`src/rtl/amm_arb_pkg.sv`:
```
// Shared types and constant helpers for the N-to-1 Avalon-MM round-robin arbiter.
package amm_arb_pkg;

  typedef enum logic {
    ARB_OPEN   = 1'b0,
    ARB_LOCKED = 1'b1
  } arb_state_e;

  function automatic int unsigned clog2(input int unsigned v);
    int unsigned r;
    r = 0;
    for (int unsigned i = 0; i < 32; i++) begin
      if ((64'd1 << i) < 64'(v)) r = i + 1;
    end
    return r;
  endfunction

  // Index width that never collapses to zero bits for a single entry.
  function automatic int unsigned id_w(input int unsigned n);
    return (n > 1) ? clog2(n) : 1;
  endfunction

endpackage

```
`src/rtl/amm_rsp_fifo.sv`:
```
// Owner FIFO: records which port issued each outstanding read, in issue order.
module amm_rsp_fifo
  import amm_arb_pkg::*;
#(
  parameter int unsigned DEPTH = 4,
  parameter int unsigned W     = 2
)(
  input  logic                   clk,
  input  logic                   reset,
  input  logic                   push_i,
  input  logic [W-1:0]           push_id_i,
  input  logic                   pop_i,
  output logic [W-1:0]           head_o,
  output logic                   full_o,
  output logic                   empty_o,
  output logic [clog2(DEPTH):0]  count_o
);

  localparam int unsigned PTR_W = id_w(DEPTH);
  localparam int unsigned CNT_W = clog2(DEPTH) + 1;

  logic [W-1:0]     mem_q [DEPTH];
  logic [PTR_W-1:0] wr_ptr_q, rd_ptr_q;
  logic [CNT_W-1:0] count_q;
  logic             do_push, do_pop;

  function automatic logic [PTR_W-1:0] ptr_inc(input logic [PTR_W-1:0] p);
    return (p == PTR_W'(DEPTH - 1)) ? '0 : p + PTR_W'(1);
  endfunction

  assign full_o  = (count_q == CNT_W'(DEPTH));
  assign empty_o = (count_q == '0);
  assign count_o = count_q;
  assign head_o  = mem_q[rd_ptr_q];
  assign do_push = push_i & ~full_o;
  assign do_pop  = pop_i & ~empty_o;

  always_ff @(posedge clk) begin
    if (do_push) mem_q[wr_ptr_q] <= push_id_i;
  end

  always_ff @(posedge clk) begin
    if (reset) begin
      wr_ptr_q <= '0;
      rd_ptr_q <= '0;
      count_q  <= '0;
    end else begin
      if (do_push) wr_ptr_q <= ptr_inc(wr_ptr_q);
      if (do_pop)  rd_ptr_q <= ptr_inc(rd_ptr_q);
      case ({do_push, do_pop})
        2'b10:   count_q <= count_q + CNT_W'(1);
        2'b01:   count_q <= count_q - CNT_W'(1);
        default: count_q <= count_q;
      endcase
    end
  end

endmodule

```
`src/rtl/amm_nto1_arb_rr.sv`:
```
// N-to-1 Avalon-MM arbiter: round-robin grant, lock on stall, in-order read response routing.
module amm_nto1_arb_rr
  import amm_arb_pkg::*;
#(
  parameter int unsigned NUM_M    = 4,
  parameter int unsigned ADDR_W   = 32,
  parameter int unsigned DATA_W   = 32,
  parameter int unsigned MAX_PEND = 4
)(
  input  logic                          clk,
  input  logic                          reset,
  input  logic [NUM_M*ADDR_W-1:0]       s_address,
  input  logic [NUM_M*(DATA_W/8)-1:0]   s_byteenable,
  input  logic [NUM_M*DATA_W-1:0]       s_writedata,
  input  logic [NUM_M-1:0]              s_read,
  input  logic [NUM_M-1:0]              s_write,
  output logic [NUM_M-1:0]              s_waitrequest,
  output logic [NUM_M*DATA_W-1:0]       s_readdata,
  output logic [NUM_M-1:0]              s_readdatavalid,
  output logic [ADDR_W-1:0]             m_address,
  output logic [DATA_W/8-1:0]           m_byteenable,
  output logic [DATA_W-1:0]             m_writedata,
  output logic                          m_read,
  output logic                          m_write,
  input  logic                          m_waitrequest,
  input  logic [DATA_W-1:0]             m_readdata,
  input  logic                          m_readdatavalid,
  output logic [clog2(MAX_PEND):0]      pend_cnt,
  output logic                          rsp_err
);

  localparam int unsigned BE_W = DATA_W / 8;
  localparam int unsigned ID_W = id_w(NUM_M);

  arb_state_e       state_q;
  logic [ID_W-1:0]  lock_id_q, rr_ptr_q;
  logic             rsp_err_q;

  logic [NUM_M-1:0] elig;
  logic [ID_W-1:0]  win_id, sel_id, next_ptr, head_id;
  logic             win_found, fifo_full, fifo_empty;
  logic             rd_cmd, wr_cmd, accept, rsp_hit;
  int unsigned      cand;

  // Full is the registered FIFO state, so a pop frees a read slot only next cycle.
  assign elig = s_write | (s_read & {NUM_M{~fifo_full}});

  always_comb begin
    win_found = 1'b0;
    win_id    = '0;
    cand      = 0;
    for (int unsigned k = 0; k < NUM_M; k++) begin
      cand = (32'(rr_ptr_q) + k) % NUM_M;
      if (!win_found && elig[cand]) begin
        win_found = 1'b1;
        win_id    = ID_W'(cand);
      end
    end
  end

  assign sel_id   = (state_q == ARB_LOCKED) ? lock_id_q : win_id;
  assign rd_cmd   = ~reset & s_read[sel_id] & ~fifo_full;
  assign wr_cmd   = ~reset & s_write[sel_id];
  assign accept   = (rd_cmd | wr_cmd) & ~m_waitrequest;
  assign next_ptr = (sel_id == ID_W'(NUM_M - 1)) ? '0 : sel_id + ID_W'(1);

  assign m_read       = rd_cmd;
  assign m_write      = wr_cmd;
  assign m_address    = s_address[sel_id*ADDR_W +: ADDR_W];
  assign m_byteenable = s_byteenable[sel_id*BE_W +: BE_W];
  assign m_writedata  = s_writedata[sel_id*DATA_W +: DATA_W];

  always_comb begin
    s_waitrequest = '1;
    if (accept) s_waitrequest[sel_id] = 1'b0;
  end

  assign rsp_hit         = m_readdatavalid & ~reset & ~fifo_empty;
  assign s_readdatavalid = rsp_hit ? (NUM_M'(1) << head_id) : '0;
  assign s_readdata      = {NUM_M{m_readdata}};
  assign rsp_err         = rsp_err_q;

  always_ff @(posedge clk) begin
    if (reset) begin
      state_q   <= ARB_OPEN;
      lock_id_q <= '0;
      rr_ptr_q  <= '0;
      rsp_err_q <= 1'b0;
    end else begin
      if (accept) begin
        state_q  <= ARB_OPEN;
        rr_ptr_q <= next_ptr;
      end else if (rd_cmd | wr_cmd) begin
        state_q   <= ARB_LOCKED;
        lock_id_q <= sel_id;
      end
      if (m_readdatavalid && fifo_empty) rsp_err_q <= 1'b1;
    end
  end

  amm_rsp_fifo #(
    .DEPTH (MAX_PEND),
    .W     (ID_W)
  ) u_owner_fifo (
    .clk       (clk),
    .reset     (reset),
    .push_i    (accept & rd_cmd),
    .push_id_i (sel_id),
    .pop_i     (m_readdatavalid & ~reset),
    .head_o    (head_id),
    .full_o    (fifo_full),
    .empty_o   (fifo_empty),
    .count_o   (pend_cnt)
  );

endmodule
```
`config.mk`:
```
export PLATFORM = asap7
export DESIGN_NAME = amm_nto1_arb_rr
export DESIGN_NICKNAME = d
export VERILOG_FILES = /design/src/rtl/amm_arb_pkg.sv /design/src/rtl/amm_rsp_fifo.sv /design/src/rtl/amm_nto1_arb_rr.sv
export SDC_FILE = /design/constraint.sdc
export NUM_CORES = 1
export LEC_CHECK = 0
export BUFFER_PORTS_ARGS = -buffer_cell BUFx3_ASAP7_75t_R
export CORE_AREA = 1 1 17.1 17.3
export CORNER = BC
export DETAILED_ROUTE_END_ITERATION = 10
export DIE_AREA = 0 0 18.1 18.3
export PLACE_DENSITY = 0.7
export SKIP_LAST_GASP = 1
export SLEW_MARGIN = 25
export SYNTH_ARGS = -nofsm -noshare
export SYNTH_HDL_FRONTEND = slang
export SYNTH_HIERARCHICAL = 1
export SYNTH_MINIMUM_KEEP_SIZE = 0
export SYNTH_SLANG_ARGS = --single-unit
```
`constraint.sdc`:
```
# times in ps, capacitances in fF
create_clock -name clk -period 460 [get_ports clk]
set_input_delay 23 -clock clk [delete_from_list [all_inputs] [get_ports clk]]
set_output_delay 23 -clock clk [all_outputs]
set_load 5 [all_outputs]
```
Yosys cells after proc, flatten, opt, wreduce, memory -nomap -nowiden --
Memory sizes are Yosys's and may differ from the RTL's. A register that Yosys moved wholly into a read port is not among the register bits. Index checks and enable logic that the tools add are counted.
Cells by class: $lt $le $gt $ge 6, reductions and logical operators 12, mux-type cells 32, bitwise operators 17, shift operators 4, add/subtract/negate cells 8, equal/unequal tests 6
Operators by type and width (number):
- 128-bit by 8-bit variable part select with 32-bit output | 2
- 2-bit 2-to-1 mux | 10
- 16-bit by 5-bit variable part select with 4-bit output | 1
- 2-bit by 3-bit < comparator with 1-bit output, second input constant | 5
- 1-bit binary-select mux with 2-bit select | 6
- 1-bit 2-to-1 mux | 12
- 2-bit by 1-bit adder with 2-bit output, second input constant | 4
- 1-bit AND | 8
- 2-bit equality test, second input constant | 4
- 4-bit 2-to-1 mux | 2
- 3-bit one-hot mux with 2 select lines | 1
- 1-bit logical AND | 5
- 1-bit NOT | 5
- 2-bit adder, second input constant | 2
- 4-bit AND | 1
- 4-bit NOT | 1
- 4-bit bitwise OR | 1
- 1-bit by 2-bit left shift with 4-bit output, first input constant | 1
- 3-bit by 1-bit adder with 3-bit output, second input constant | 1
- 3-bit equality test, second input constant | 1
- 1-bit logical NOT | 3
- 3-bit logical NOT | 1
- 3-bit by 1-bit subtractor with 3-bit output, second input constant | 1
- 1-bit demux with 2-bit select | 1
- other kinds (6) | 6
Storage, ports and cells: input port bits 316, output and inout port bits 210, memories 1, word-level logic and storage cells 93, bits in registers 13, memory bits (writable) 8
Memories:
- u_owner_fifo.mem_q | depth 4, width 2, read ports 1, clocked after Yosys merged registers in 1, write ports 1, RTL line amm_rsp_fifo.sv:22 | logic [W-1:0] mem_q [DEPTH];

Depth between registers and ports, before layout --
Gate-level depths: netlist of run 1.
word-level depth 27, gate-level depth with buffers 18, gate-level depth less buffers 16

By module --
The synthesis of run 1 kept the hierarchy.
By module, submodules not included:
- amm_nto1_arb_rr | sequential area each 1.750 µm², area an instance 62.373 µm², cells an instance 701, times used 1
- amm_rsp_fifo | sequential area each 4.957 µm², area an instance 12.276 µm², cells an instance 98, times used 1

Worst setup path before layout of run 1 --
OpenSTA, ideal clock, no wires.
kind register to register, from register u_owner_fifo.count_q[1], in the netlist u_owner_fifo/count_o[1], to memory u_owner_fifo.mem_q[1][0], clock period less this slack 378.9 ps, arrival 363.7 ps, setup slack 81.1 ps, path buffers 2, stages on the path, launching flop included 18, setup time 15.2 ps, data required time 444.8 ps, cells stage by stage DFFHQNx1 NAND2x2 NOR2x1 BUFx4f INVx4 AO211x2 NAND2x1 OA211x2 OA211x2 NOR2x1 INVx2 OA221x2 BUFx6f NAND2x1 INVx1 OA211x2 NAND2x1 AO21x1
Between the ends: longest elaborated chain between the ends 27, elaborated cells on any way between the ends 39, those cells by class eq/ne (1); mux (22); bitwise (10); reduce/logical (6)
RTL lines:
- start: declaration | RTL line amm_rsp_fifo.sv:24 | logic [CNT_W-1:0] count_q;
- start signal: assignment | RTL line amm_rsp_fifo.sv:51 | 2'b10: count_q <= count_q + CNT_W'(1);
- start signal: assignment | RTL line amm_rsp_fifo.sv:52 | 2'b01: count_q <= count_q - CNT_W'(1);
- start signal: assignment | RTL line amm_rsp_fifo.sv:53 | default: count_q <= count_q;
- 3-bit equality test * | RTL line amm_rsp_fifo.sv:31 | assign full_o = (count_q == CNT_W'(DEPTH));
- net fifo_full | RTL line amm_nto1_arb_rr.sv:41 | logic win_found, fifo_full, fifo_empty;
- 1-bit NOT * | RTL line amm_nto1_arb_rr.sv:46, amm_nto1_arb_rr.sv:62
- 4-bit AND | RTL line amm_nto1_arb_rr.sv:46 | assign elig = s_write | (s_read & {NUM_M{~fifo_full}});
- 4-bit bitwise OR | RTL line amm_nto1_arb_rr.sv:46
- 1-bit binary-select mux with 2-bit select | RTL line amm_nto1_arb_rr.sv:54 | if (!win_found && elig[cand]) begin
- 1-bit 2-to-1 mux (not written as such) | RTL line amm_nto1_arb_rr.sv:54
- 1-bit 2-to-1 mux | RTL line amm_nto1_arb_rr.sv:54
- [13 not listed]
- 1-bit AND * | RTL line amm_nto1_arb_rr.sv:62 | assign rd_cmd = ~reset & s_read[sel_id] & ~fifo_full;
- net m_read | RTL line amm_nto1_arb_rr.sv:23 | output logic m_read,
- 1-bit bitwise OR | RTL line amm_nto1_arb_rr.sv:64 | assign accept = (rd_cmd | wr_cmd) & ~m_waitrequest;
- 1-bit AND | RTL line amm_nto1_arb_rr.sv:64
- 1-bit AND * | RTL line amm_nto1_arb_rr.sv:107 | .push_i (accept & rd_cmd),
- 1-bit AND * | RTL line amm_rsp_fifo.sv:35 | assign do_push = push_i & ~full_o;
- 1-bit 2-to-1 mux * | RTL line amm_rsp_fifo.sv:39 | if (do_push) mem_q[wr_ptr_q] <= push_id_i;
- 1-bit 2-to-1 mux (not written as such) * | RTL line amm_rsp_fifo.sv:39
- end: declaration | RTL line amm_rsp_fifo.sv:22
The timed path passes the listed nets; every way through them passes the cells marked *. The select of a mux whose other input is x is not followed.

Worst setup path after layout of run 1 --
from register u_owner_fifo.count_q[1], in the netlist u_owner_fifo/count_o[1], to output m_writedata[20]
Between the ends: longest elaborated chain between the ends 18, elaborated cells on any way between the ends 27, those cells by class eq/ne (1); shift (1); mux (16); bitwise (3); reduce/logical (6)
RTL lines:
- 3-bit equality test * | RTL line amm_rsp_fifo.sv:31
- net fifo_full | RTL line amm_nto1_arb_rr.sv:41
- 1-bit NOT * | RTL line amm_nto1_arb_rr.sv:46
- 4-bit AND * | RTL line amm_nto1_arb_rr.sv:46
- 4-bit bitwise OR * | RTL line amm_nto1_arb_rr.sv:46
- 1-bit binary-select mux with 2-bit select | RTL line amm_nto1_arb_rr.sv:54
- 1-bit 2-to-1 mux (not written as such) | RTL line amm_nto1_arb_rr.sv:54
- 1-bit 2-to-1 mux | RTL line amm_nto1_arb_rr.sv:54
- [3 not listed]
- 1-bit logical NOT | RTL line amm_nto1_arb_rr.sv:54
- 1-bit logical AND | RTL line amm_nto1_arb_rr.sv:54
- 1-bit 2-to-1 mux | RTL line amm_nto1_arb_rr.sv:54
- 1-bit logical NOT | RTL line amm_nto1_arb_rr.sv:54
- 1-bit logical AND | RTL line amm_nto1_arb_rr.sv:54
- 2-bit 2-to-1 mux * | RTL line amm_nto1_arb_rr.sv:54
- 2-bit 2-to-1 mux * | RTL line amm_nto1_arb_rr.sv:61 | assign sel_id = (state_q == ARB_LOCKED) ? lock_id_q : win_id;
- 128-bit by 8-bit variable part select with 32-bit output * | RTL line amm_nto1_arb_rr.sv:71 | assign m_writedata = s_writedata[sel_id*DATA_W +: DATA_W];
- end: declaration | RTL line amm_nto1_arb_rr.sv:22 | output logic [DATA_W-1:0] m_writedata,
Marked as above.

==> results of run 1 <==
[what timing repair did]
| action | in CTS | in global routing |
|---|---|---|
| setup endpoints to repair | 0 | 39 |
| endpoints found under the hold margin | 4 | 0 |
| hold buffers | 2 | 0 |
| resized for setup | 0 | 6 |
[area by class of cell]
cell class,count,area share [%]
repair buffers,373,33.46
clock buffers,4,0.5487
well taps,120,3.559
multi-input cells,557,53.91
inverters,36,1.705
flip-flops and latches,23,6.822
[worst paths after layout]
check                     startpoint                  endpoint  slack [ps]  cells past startpoint
max reg2reg  u_owner_fifo/count_o[1]  u_owner_fifo/mem_q[1][1]          72                     14
min                            reset   u_owner_fifo/count_o[1]           8                      3
min reg2reg             lock_id_q[0]              lock_id_q[0]          41                      1
max          u_owner_fifo/count_o[1]           m_writedata[20]         -31                     13
[per-layer routing]
layer	wire length, um	vias to the layer above	GRT usage (%)	part of all wire [%]
M7	0	-	0	0
M3	950	555	13.87	38
M5	302	94	5.600	12
M6	51	8	1.684	2.1
M4	356	305	3.683	14
M2	823	3487	18.01	33
M1	-	2907	-	-
[tightest hold or removal path: cells and delay by family]
family,cells,cell delay [ps]
buffers and inverters,2,28
AOI/OAI and AO/OA,1,8
[logic make-up (layout without fill, tap and decap cells)]
logic type             after synthesis  after routing  synth area share [%]
flip-flops                          23             23                 8.984
AO/OA/AOI/OAI                      208            208                 28.55
buffers and inverters              219            413                 20.59
AND/OR/NAND/NOR                    344            344                 40.78
XOR/XNOR                             5              5                 1.094
[state kept, by name, summed over array words and instances (netlist names), named ones only]
register               count
lock_id_q                  2
state_q                    1
rsp_err                    1
u_owner_fifo/count_o       3
u_owner_fifo/mem_q         8
rr_ptr_q                   2
u_owner_fifo/rd_ptr_q      2
u_owner_fifo/wr_ptr_q      2
[per-stage QoR]
stage                     worst slack (ps)  area, um^2  setup TNS [ps]
after floorplan                      81.09       74.65               0
after global placement               67.01       97.28               0
after detailed placement             58.61       97.28               0
after CTS                            21.54       97.96               0
after global routing                 1.323       98.31               0
final                               -31.03       98.31          -923.6
[placed cells by master, fill, tap and decap left out, types with 7 or more instances in the layout]
cell,instances
OR2x2,7
DFFHQNx1,23
AND2x2,210
NAND2x1,13
OA21x2,73
OR3x1,75
BUFx3,366
NOR2x1,11
AO21x1,89
AND3x1,9
OA211x2,19
INVx1,32
==> results.json, run 1 <==
{
  "finalCritPeriodShare_pct": 106.7,
  "via_per_inst": 6.609,
  "hold_class": "input port to flop",
  "ys.flop_type": "DFFHQNx1",
  "track_usage_pct": 8.435,
  "start_util_pct": 28.73,
  "crit_path_cell_trace": "NAND2x2 -> NOR2x2 -> INVx4 -> AO211x2 -> NAND2x1 -> OA211x2 -> OA211x2 -> NOR2x2 -> INVx2 -> BUFx6f -> OR3x1 -> OA21x2 -> BUFx3",
  "cts_tree": "done",
  "crit_path_end_kind": "output pin",
  "routedWlPerCell_um": 2.232,
  "clk_pin_slew_ps": 18,
  "max_slew_margin_pct": 16.01,
  "crit_arrival_ps": 468,
  "cts_htree_levels": 1,
  "yosysTopAreaCellShare_pct": 25.20,
  "path_max_fanout": 75,
  "syn_nets": 1115,
  "vias": 7356,
  "synth.ff_latch_count": 23,
  "gp_congestion": 0.5813,
  "routed_wirelength_um": 2484,
  "synth_commonest_cells": "AND2x2 (215), BUFx2 (177), AO21x1 (90)",
  "drive_gt1_share_pct": 71.70,
  "die_h_um": 18.30,
  "critical_path.top_delay_family": "simple AND/OR/NAND/NOR gates",
  "worstPathRequired_ps": 437,
  "root_buffer": "BUFx4",
  "grt_max_degree": 90,
  "synth_cell_type_count": 40,
  "slew_viol_final": 0,
  "critPathMaxStageDelay_ps": 54,
  "max_slew.worst_pin.slew_ps": 268.8,
  "setup_viol": 43,
  "grt_pass1_wl_um": 3677,
  "synthCells": 799,
  "fin_ws_ps": -31.03,
  "dp_hpwl_um": 2029,
  "grt_pass1_vias": 7039,
  "dr.pass1.iters": 4,
  "multiInputGateArea_um2": 53.00,
  "num_antenna_cells": 0,
  "utilization_pct": 37.84,
  "drt-initial-drc-count": 174,
  "finalNonFillerCells": 1113,
  "seq_area_um2": 6.707,
  "yosys_warnings": 33,
  "dp.cells": 1107,
  "clk_path_buf_depth": 2,
  "row_count": 60,
  "postCtsSetupRepairBufs": 0,
  "yosysTopAreaCell": "AND2x2",
  "failed_checks": "negative setup slack",
  "rsz0062_at_grt": "no",
  "final.fill_count": 1281,
  "max_freq_mhz": 2037,
  "netlist_area_um2": 74.65,
  "drv_cap": 0,
  "status": "complete, but fails checks",
  "synth_most_common_cell": "AND2x2",
  "drc": 0,
  "die_w_um": 18.10,
  "cts_sinks": 23,
  "port_buffers": 365,
  "synth_area_leaders": "AND2x2 (25%), BUFx2 (17%), AO21x1 (11%)",
  "finalClockSkew_ps": 1.744,
  "ios": 526,
  "critical_path_class": "flop to output pin",
  "whs_ps": 7.961,
  "yosysSeqAreaShare_pct": 8.984,
  "fin_nets": 1310,
  "syn2layout_area_growth_pct": 31.70,
  "die-area_um2": 331.2,
  "start_kind": "flop",
  "ant_nets": 0,
  "clock_latency_ps": 39,
  "hold_viol": 0,
  "period_minus_slack_ps": 491.0,
  "grt.overflow.total": 0,
  "critPathBufInv": 4,
  "synthArstFlopShare_pct": 0,
  "numCtsBuffers": 3,
  "design.core.area_um2": 259.8,
  "cp_slowest_cell": "OR3x1",
  "synth.avg_cell_area_um2": 0.09343
}
Power of run 1 is not shown: default switching activity piles up to over one toggle a cycle in this logic, so the estimate is an artifact.
==> run 2, diff against run 1 <==
--- a/config.mk
+++ b/config.mk
@@ -10,7 +10,7 @@
 export CORNER = BC
 export DETAILED_ROUTE_END_ITERATION = 10
 export DIE_AREA = 0 0 18.1 18.3
-export PLACE_DENSITY = 0.7
+export PLACE_DENSITY = 0.68
 export SKIP_LAST_GASP = 1
 export SLEW_MARGIN = 25
 export SYNTH_ARGS = -nofsm -noshare
==> run 2 against run 1 <==
Effect of this change: the run now ends clean; utilization rose by 0.21 points; sequential share of layout area barely moved; register-to-register slack worse by 4 ps; maximum frequency grew 7.6%; wire length up 4.7%; critical endpoint is now m_writedata[18].
==> results.json, run 2 (synthesis results as in run 1) <==
{
  "path_max_fanout": 82,
  "worstPathRequired_ps": 437,
  "whs_ps": 6.849,
  "drive_gt1_share_pct": 71.84,
  "final_cell_mix": "BUFx3 (370), AND2x2 (215), AO21x1 (89)",
  "syn2layout_area_growth_pct": 32.42,
  "rsz0062_at_grt": "no",
  "grt_pass1_wl_um": 3810,
  "wl_m3_um": 993,
  "wl_m2_um": 872,
  "cts_htree_levels": 1,
  "max_freq_mhz": 2191,
  "cts_sinks": 23,
  "largest_register": "u_owner_fifo/mem_q",
  "clk_path_buf_depth": 2,
  "ios": 526,
  "final_area_um2": 98.85,
  "max_slew_margin_pct": 46.03,
  "multiInputGateArea_um2": 52.71,
  "start_kind": "flop",
  "drv_cap": 0,
  "dp_hpwl_um": 2111,
  "fin_nets": 1315,
  "seq_area_um2": 6.707,
  "finalClockSkew_ps": 2.461,
  "period_minus_slack_ps": 456.5,
  "placed_area_um2": 97.57,
  "grt.overflow.total": 0,
  "vias": 7445,
  "critical_path_class": "flop to output pin",
  "die_h_um": 18.30,
  "grt_max_degree": 83,
  "finalNonFillerCells": 1118,
  "wl_m4_um": 420,
  "crit_path_end_kind": "output pin",
  "clk_pin_slew_ps": 21,
  "via_per_inst": 6.659,
  "drc": 0,
  "gp_congestion": 0.5696,
  "routed_wirelength_um": 2600,
  "crit_arrival_ps": 433,
  "cts_tree": "done",
  "clock_latency_ps": 41,
  "ant_nets": 0,
  "port_buffers": 365,
  "hold_class": "input port to flop",
  "setup_viol": 0,
  "slew_viol_final": 0,
  "status": "finished clean",
  "routedWlPerCell_um": 2.326,
  "postCtsSetupRepairBufs": 0,
  "die_w_um": 18.10,
  "numCtsBuffers": 3,
  "row_count": 60,
  "final.fill_count": 1348,
  "final_common_cell": "BUFx3",
  "dr.pass1.iters": 4,
  "num_antenna_cells": 0,
  "max_slew.worst_pin.slew_ps": 172.7,
  "tns_ps": 0,
  "die-area_um2": 331.2,
  "drt-initial-drc-count": 175,
  "design.core.area_um2": 259.8,
  "track_usage_pct": 8.836,
  "grt_pass1_vias": 7035,
  "hold_viol": 0,
  "finalCritPeriodShare_pct": 99.23,
  "start_util_pct": 28.73,
  "largest_reg_flops": 8,
  "dp.cells": 1111,
  "root_buffer": "BUFx4"
}
run 2: changes by cell type in the layout (fill, tap and decap cells not counted), sizes merged:
cell,delta
BUF,+5
run 2: critical path: stages, from the launching register on:
cell and delay (ps):
DFFHQNx1 56, NAND2x2 22, NOR2x2 21, INVx4 19
AOI21x1 13, OR4x1 26, OA211x2 29, AO21x2 27
BUFx4 39, AND2x2 39, OR3x1 20, OA21x2 13
BUFx3 17
run 2: repair_timing:
| action | CTS | global route |
|---|---|---|
| endpoints found under the hold margin | 4 | 0 |
| setup endpoints to repair | 0 | 62 |
| resized for setup | 0 | 2 |
| hold buffers | 2 | 0 |
run 2: per-stage QoR:
step,worst slack [ps],utilization (%)
after CTS,9.542,37.90
after detailed placement,53.12,37.55
after floorplan,81.09,-
final,3.547,38.05
after global placement,58.38,37.55
after global routing,5.239,38.05
run 2: final cells by class:
class,count,share of cell area [%]
Multi-Input combinational cell,557,53.32
Clock buffer,4,0.7522
Sequential cell,23,6.785
Tap cell,120,3.540
Timing Repair Buffer,378,33.91
Inverter,36,1.696
run 2: path summary, 6_finish.rpt:
path                           startpoint                  endpoint  slack, ps  cells after the start
hold / removal            m_readdatavalid                   rsp_err          7                      3
setup / recovery  u_owner_fifo/count_o[0]           m_writedata[18]          4                     12
setup reg to reg  u_owner_fifo/count_o[0]  u_owner_fifo/mem_q[1][0]         68                     15
hold reg to reg              lock_id_q[0]              lock_id_q[0]         41                      1
run 2: metal layers:
metal / part of all wire (%) / track usage (%)
M2: 34 / 18.65
M3: 38 / 14.77
M4: 16 / 4.982
M5: 11 / 5.034
M6: 1.3 / 1.116
M7: 0 / 0
Power of run 2 is left out for the same reason.
==> run 3, diff against run 2 <==
--- a/config.mk
+++ b/config.mk
@@ -6,11 +6,11 @@
 export NUM_CORES = 1
 export LEC_CHECK = 0
 export BUFFER_PORTS_ARGS = -buffer_cell BUFx3_ASAP7_75t_R
-export CORE_AREA = 1 1 17.1 17.3
+export CORE_AREA = 1.2 1.2 16.8 17
 export CORNER = BC
 export DETAILED_ROUTE_END_ITERATION = 10
-export DIE_AREA = 0 0 18.1 18.3
-export PLACE_DENSITY = 0.68
+export DIE_AREA = 0 0 18 18.2
+export PLACE_DENSITY = 0.71
 export SKIP_LAST_GASP = 1
 export SLEW_MARGIN = 25
 export SYNTH_ARGS = -nofsm -noshare
@@ -18,3 +18,4 @@
 export SYNTH_HIERARCHICAL = 1
 export SYNTH_MINIMUM_KEEP_SIZE = 0
 export SYNTH_SLANG_ARGS = --single-unit
+export TNS_END_PERCENT = 100
==> run 3 against run 2 <==
Effect of this change: global-route usage rose by 0.31 points; die area is 1.1% lower; non-clock buffer count shrank 4; setup slack better by 8.8 ps; critical endpoint is now m_address[7]; sequential share of layout area up 0.076 points; flip-flop and latch count stayed put; via count increased by 0.40%.
==> results.json, run 3 (synthesis results as in run 1) <==
{
  "final_cell_mix": "BUFx3 (369), AND2x2 (212), AO21x1 (89)",
  "cp_slowest_cell": "DFFHQNx2",
  "port_buffers": 365,
  "drive_gt1_share_pct": 71.83,
  "grt_pass1_vias": 7011,
  "finalClockSkew_ps": 2.762,
  "largest_register": "u_owner_fifo/mem_q",
  "tns_ps": 0,
  "final_area_um2": 97.96,
  "die_h_um": 18.20,
  "path_max_fanout": 111,
  "period_minus_slack_ps": 447.7,
  "final.fill_count": 1267,
  "wl_m3_um": 1050,
  "wl_m2_um": 856,
  "grt_max_degree": 112,
  "fin_nets": 1311,
  "highest_layer": "M6",
  "slew_viol_final": 0,
  "max_slew.worst_pin.slew_ps": 182.9,
  "final_common_cell": "BUFx3",
  "crit_path_end_kind": "output pin",
  "dr.pass1.iters": 5,
  "root_buffer": "BUFx4",
  "max_slew_margin_pct": 42.86,
  "status": "finished clean",
  "max_freq_mhz": 2234,
  "critical_path_class": "flop to output pin",
  "finalCritPeriodShare_pct": 97.32,
  "cts_sinks": 23,
  "hold_viol": 0,
  "cts_htree_levels": 1,
  "crit_path_cell_trace": "NAND2x2 -> NOR2x2 -> INVx4 -> AO21x2 -> OA211x2 -> AOI22x1 -> AO21x2 -> INVx3 -> BUFx6f -> AND2x2 -> OR3x1 -> OA21x2 -> BUFx3",
  "clk_pin_slew_ps": 20,
  "postCtsSetupRepairBufs": 0,
  "worstPathRequired_ps": 437,
  "clk_path_buf_depth": 2,
  "whs_ps": 7.088,
  "hold_class": "input port to flop",
  "routedWlPerCell_um": 2.425,
  "start_util_pct": 31.19,
  "track_usage_pct": 9.150,
  "syn2layout_area_growth_pct": 31.23,
  "setup_viol": 0,
  "crit_arrival_ps": 425,
  "die_w_um": 18,
  "placed_area_um2": 97.02,
  "wl_m4_um": 442,
  "drv_cap": 0,
  "dp_hpwl_um": 2219,
  "ant_nets": 0,
  "cts_tree": "done",
  "row_count": 57,
  "grt_pass1_wl_um": 3842,
  "rsz0062_at_grt": "no",
  "routed_wirelength_um": 2687,
  "largest_reg_flops": 8,
  "drc": 0,
  "die-area_um2": 327.6,
  "start_kind": "flop",
  "cpMostUsedCell": "AO21x2",
  "design.core.area_um2": 239.3,
  "grt.overflow.total": 0,
  "ios": 526,
  "critPathMaxStageDelay_ps": 54,
  "vias": 7475,
  "num_antenna_cells": 0,
  "via_per_inst": 6.746,
  "gp_congestion": 0.5860,
  "clock_latency_ps": 40,
  "numCtsBuffers": 3,
  "drt-initial-drc-count": 105
}
[run 3: changes by cell type in the layout (fill, tap and decap cells not counted), sizes merged]
cell,delta
BUF,-4
[run 3: cell type report]
cell class,instances,area (um^2),area share [%]
inverter,36,1.677,1.712
sequential,23,6.721,6.861
timing repair buffer,374,32.82,33.50
tap,114,3.324,3.393
clock buffer,4,0.5395,0.5507
multi-input combinational,557,52.88,53.98
[run 3: timing repair]
action | 4_1_cts | 5_1_grt
resized for setup | 0 | 6
endpoints found under the setup margin | 0 | 56
hold endpoints to repair | 4 | 0
hold buffers | 2 | 0
[run 3: stage by stage]
step / setup slack, ps / instances / utilization [%]
CTS: 10.12 / 1108 / 40.82
floorplan: 81.09 / 799 / -
finish: 12.33 / 1108 / 40.93
global placement: 63.27 / 1102 / 40.53
detailed placement: 55.31 / 1102 / 40.53
global route: 3.071 / 1108 / 40.93
[run 3: final timing paths]
path                            from                        to  cells after the start  slack, ps
max          u_owner_fifo/count_o[0]              m_address[7]                     13         12
min                  m_readdatavalid                   rsp_err                      3          7
max reg2reg  u_owner_fifo/count_o[1]  u_owner_fifo/mem_q[1][0]                     14         76
min reg2reg             lock_id_q[0]              lock_id_q[0]                      1         43
[run 3: critical path: cells and delay by family (launching register included)]
kind	cells	cell delay, ps
compound gates	5	111
simple gates	4	96
flops	1	54
buf+inv	4	63
[run 3: routing by layer]
layer  GRT usage (%)  vias up
M7                 0        -
M6             1.365        0
M5             5.305       89
M4             6.128      316
M3             15.49      573
M2             17.87     3588
M1                 -     2909
Power of run 3 is left out for the same reason.
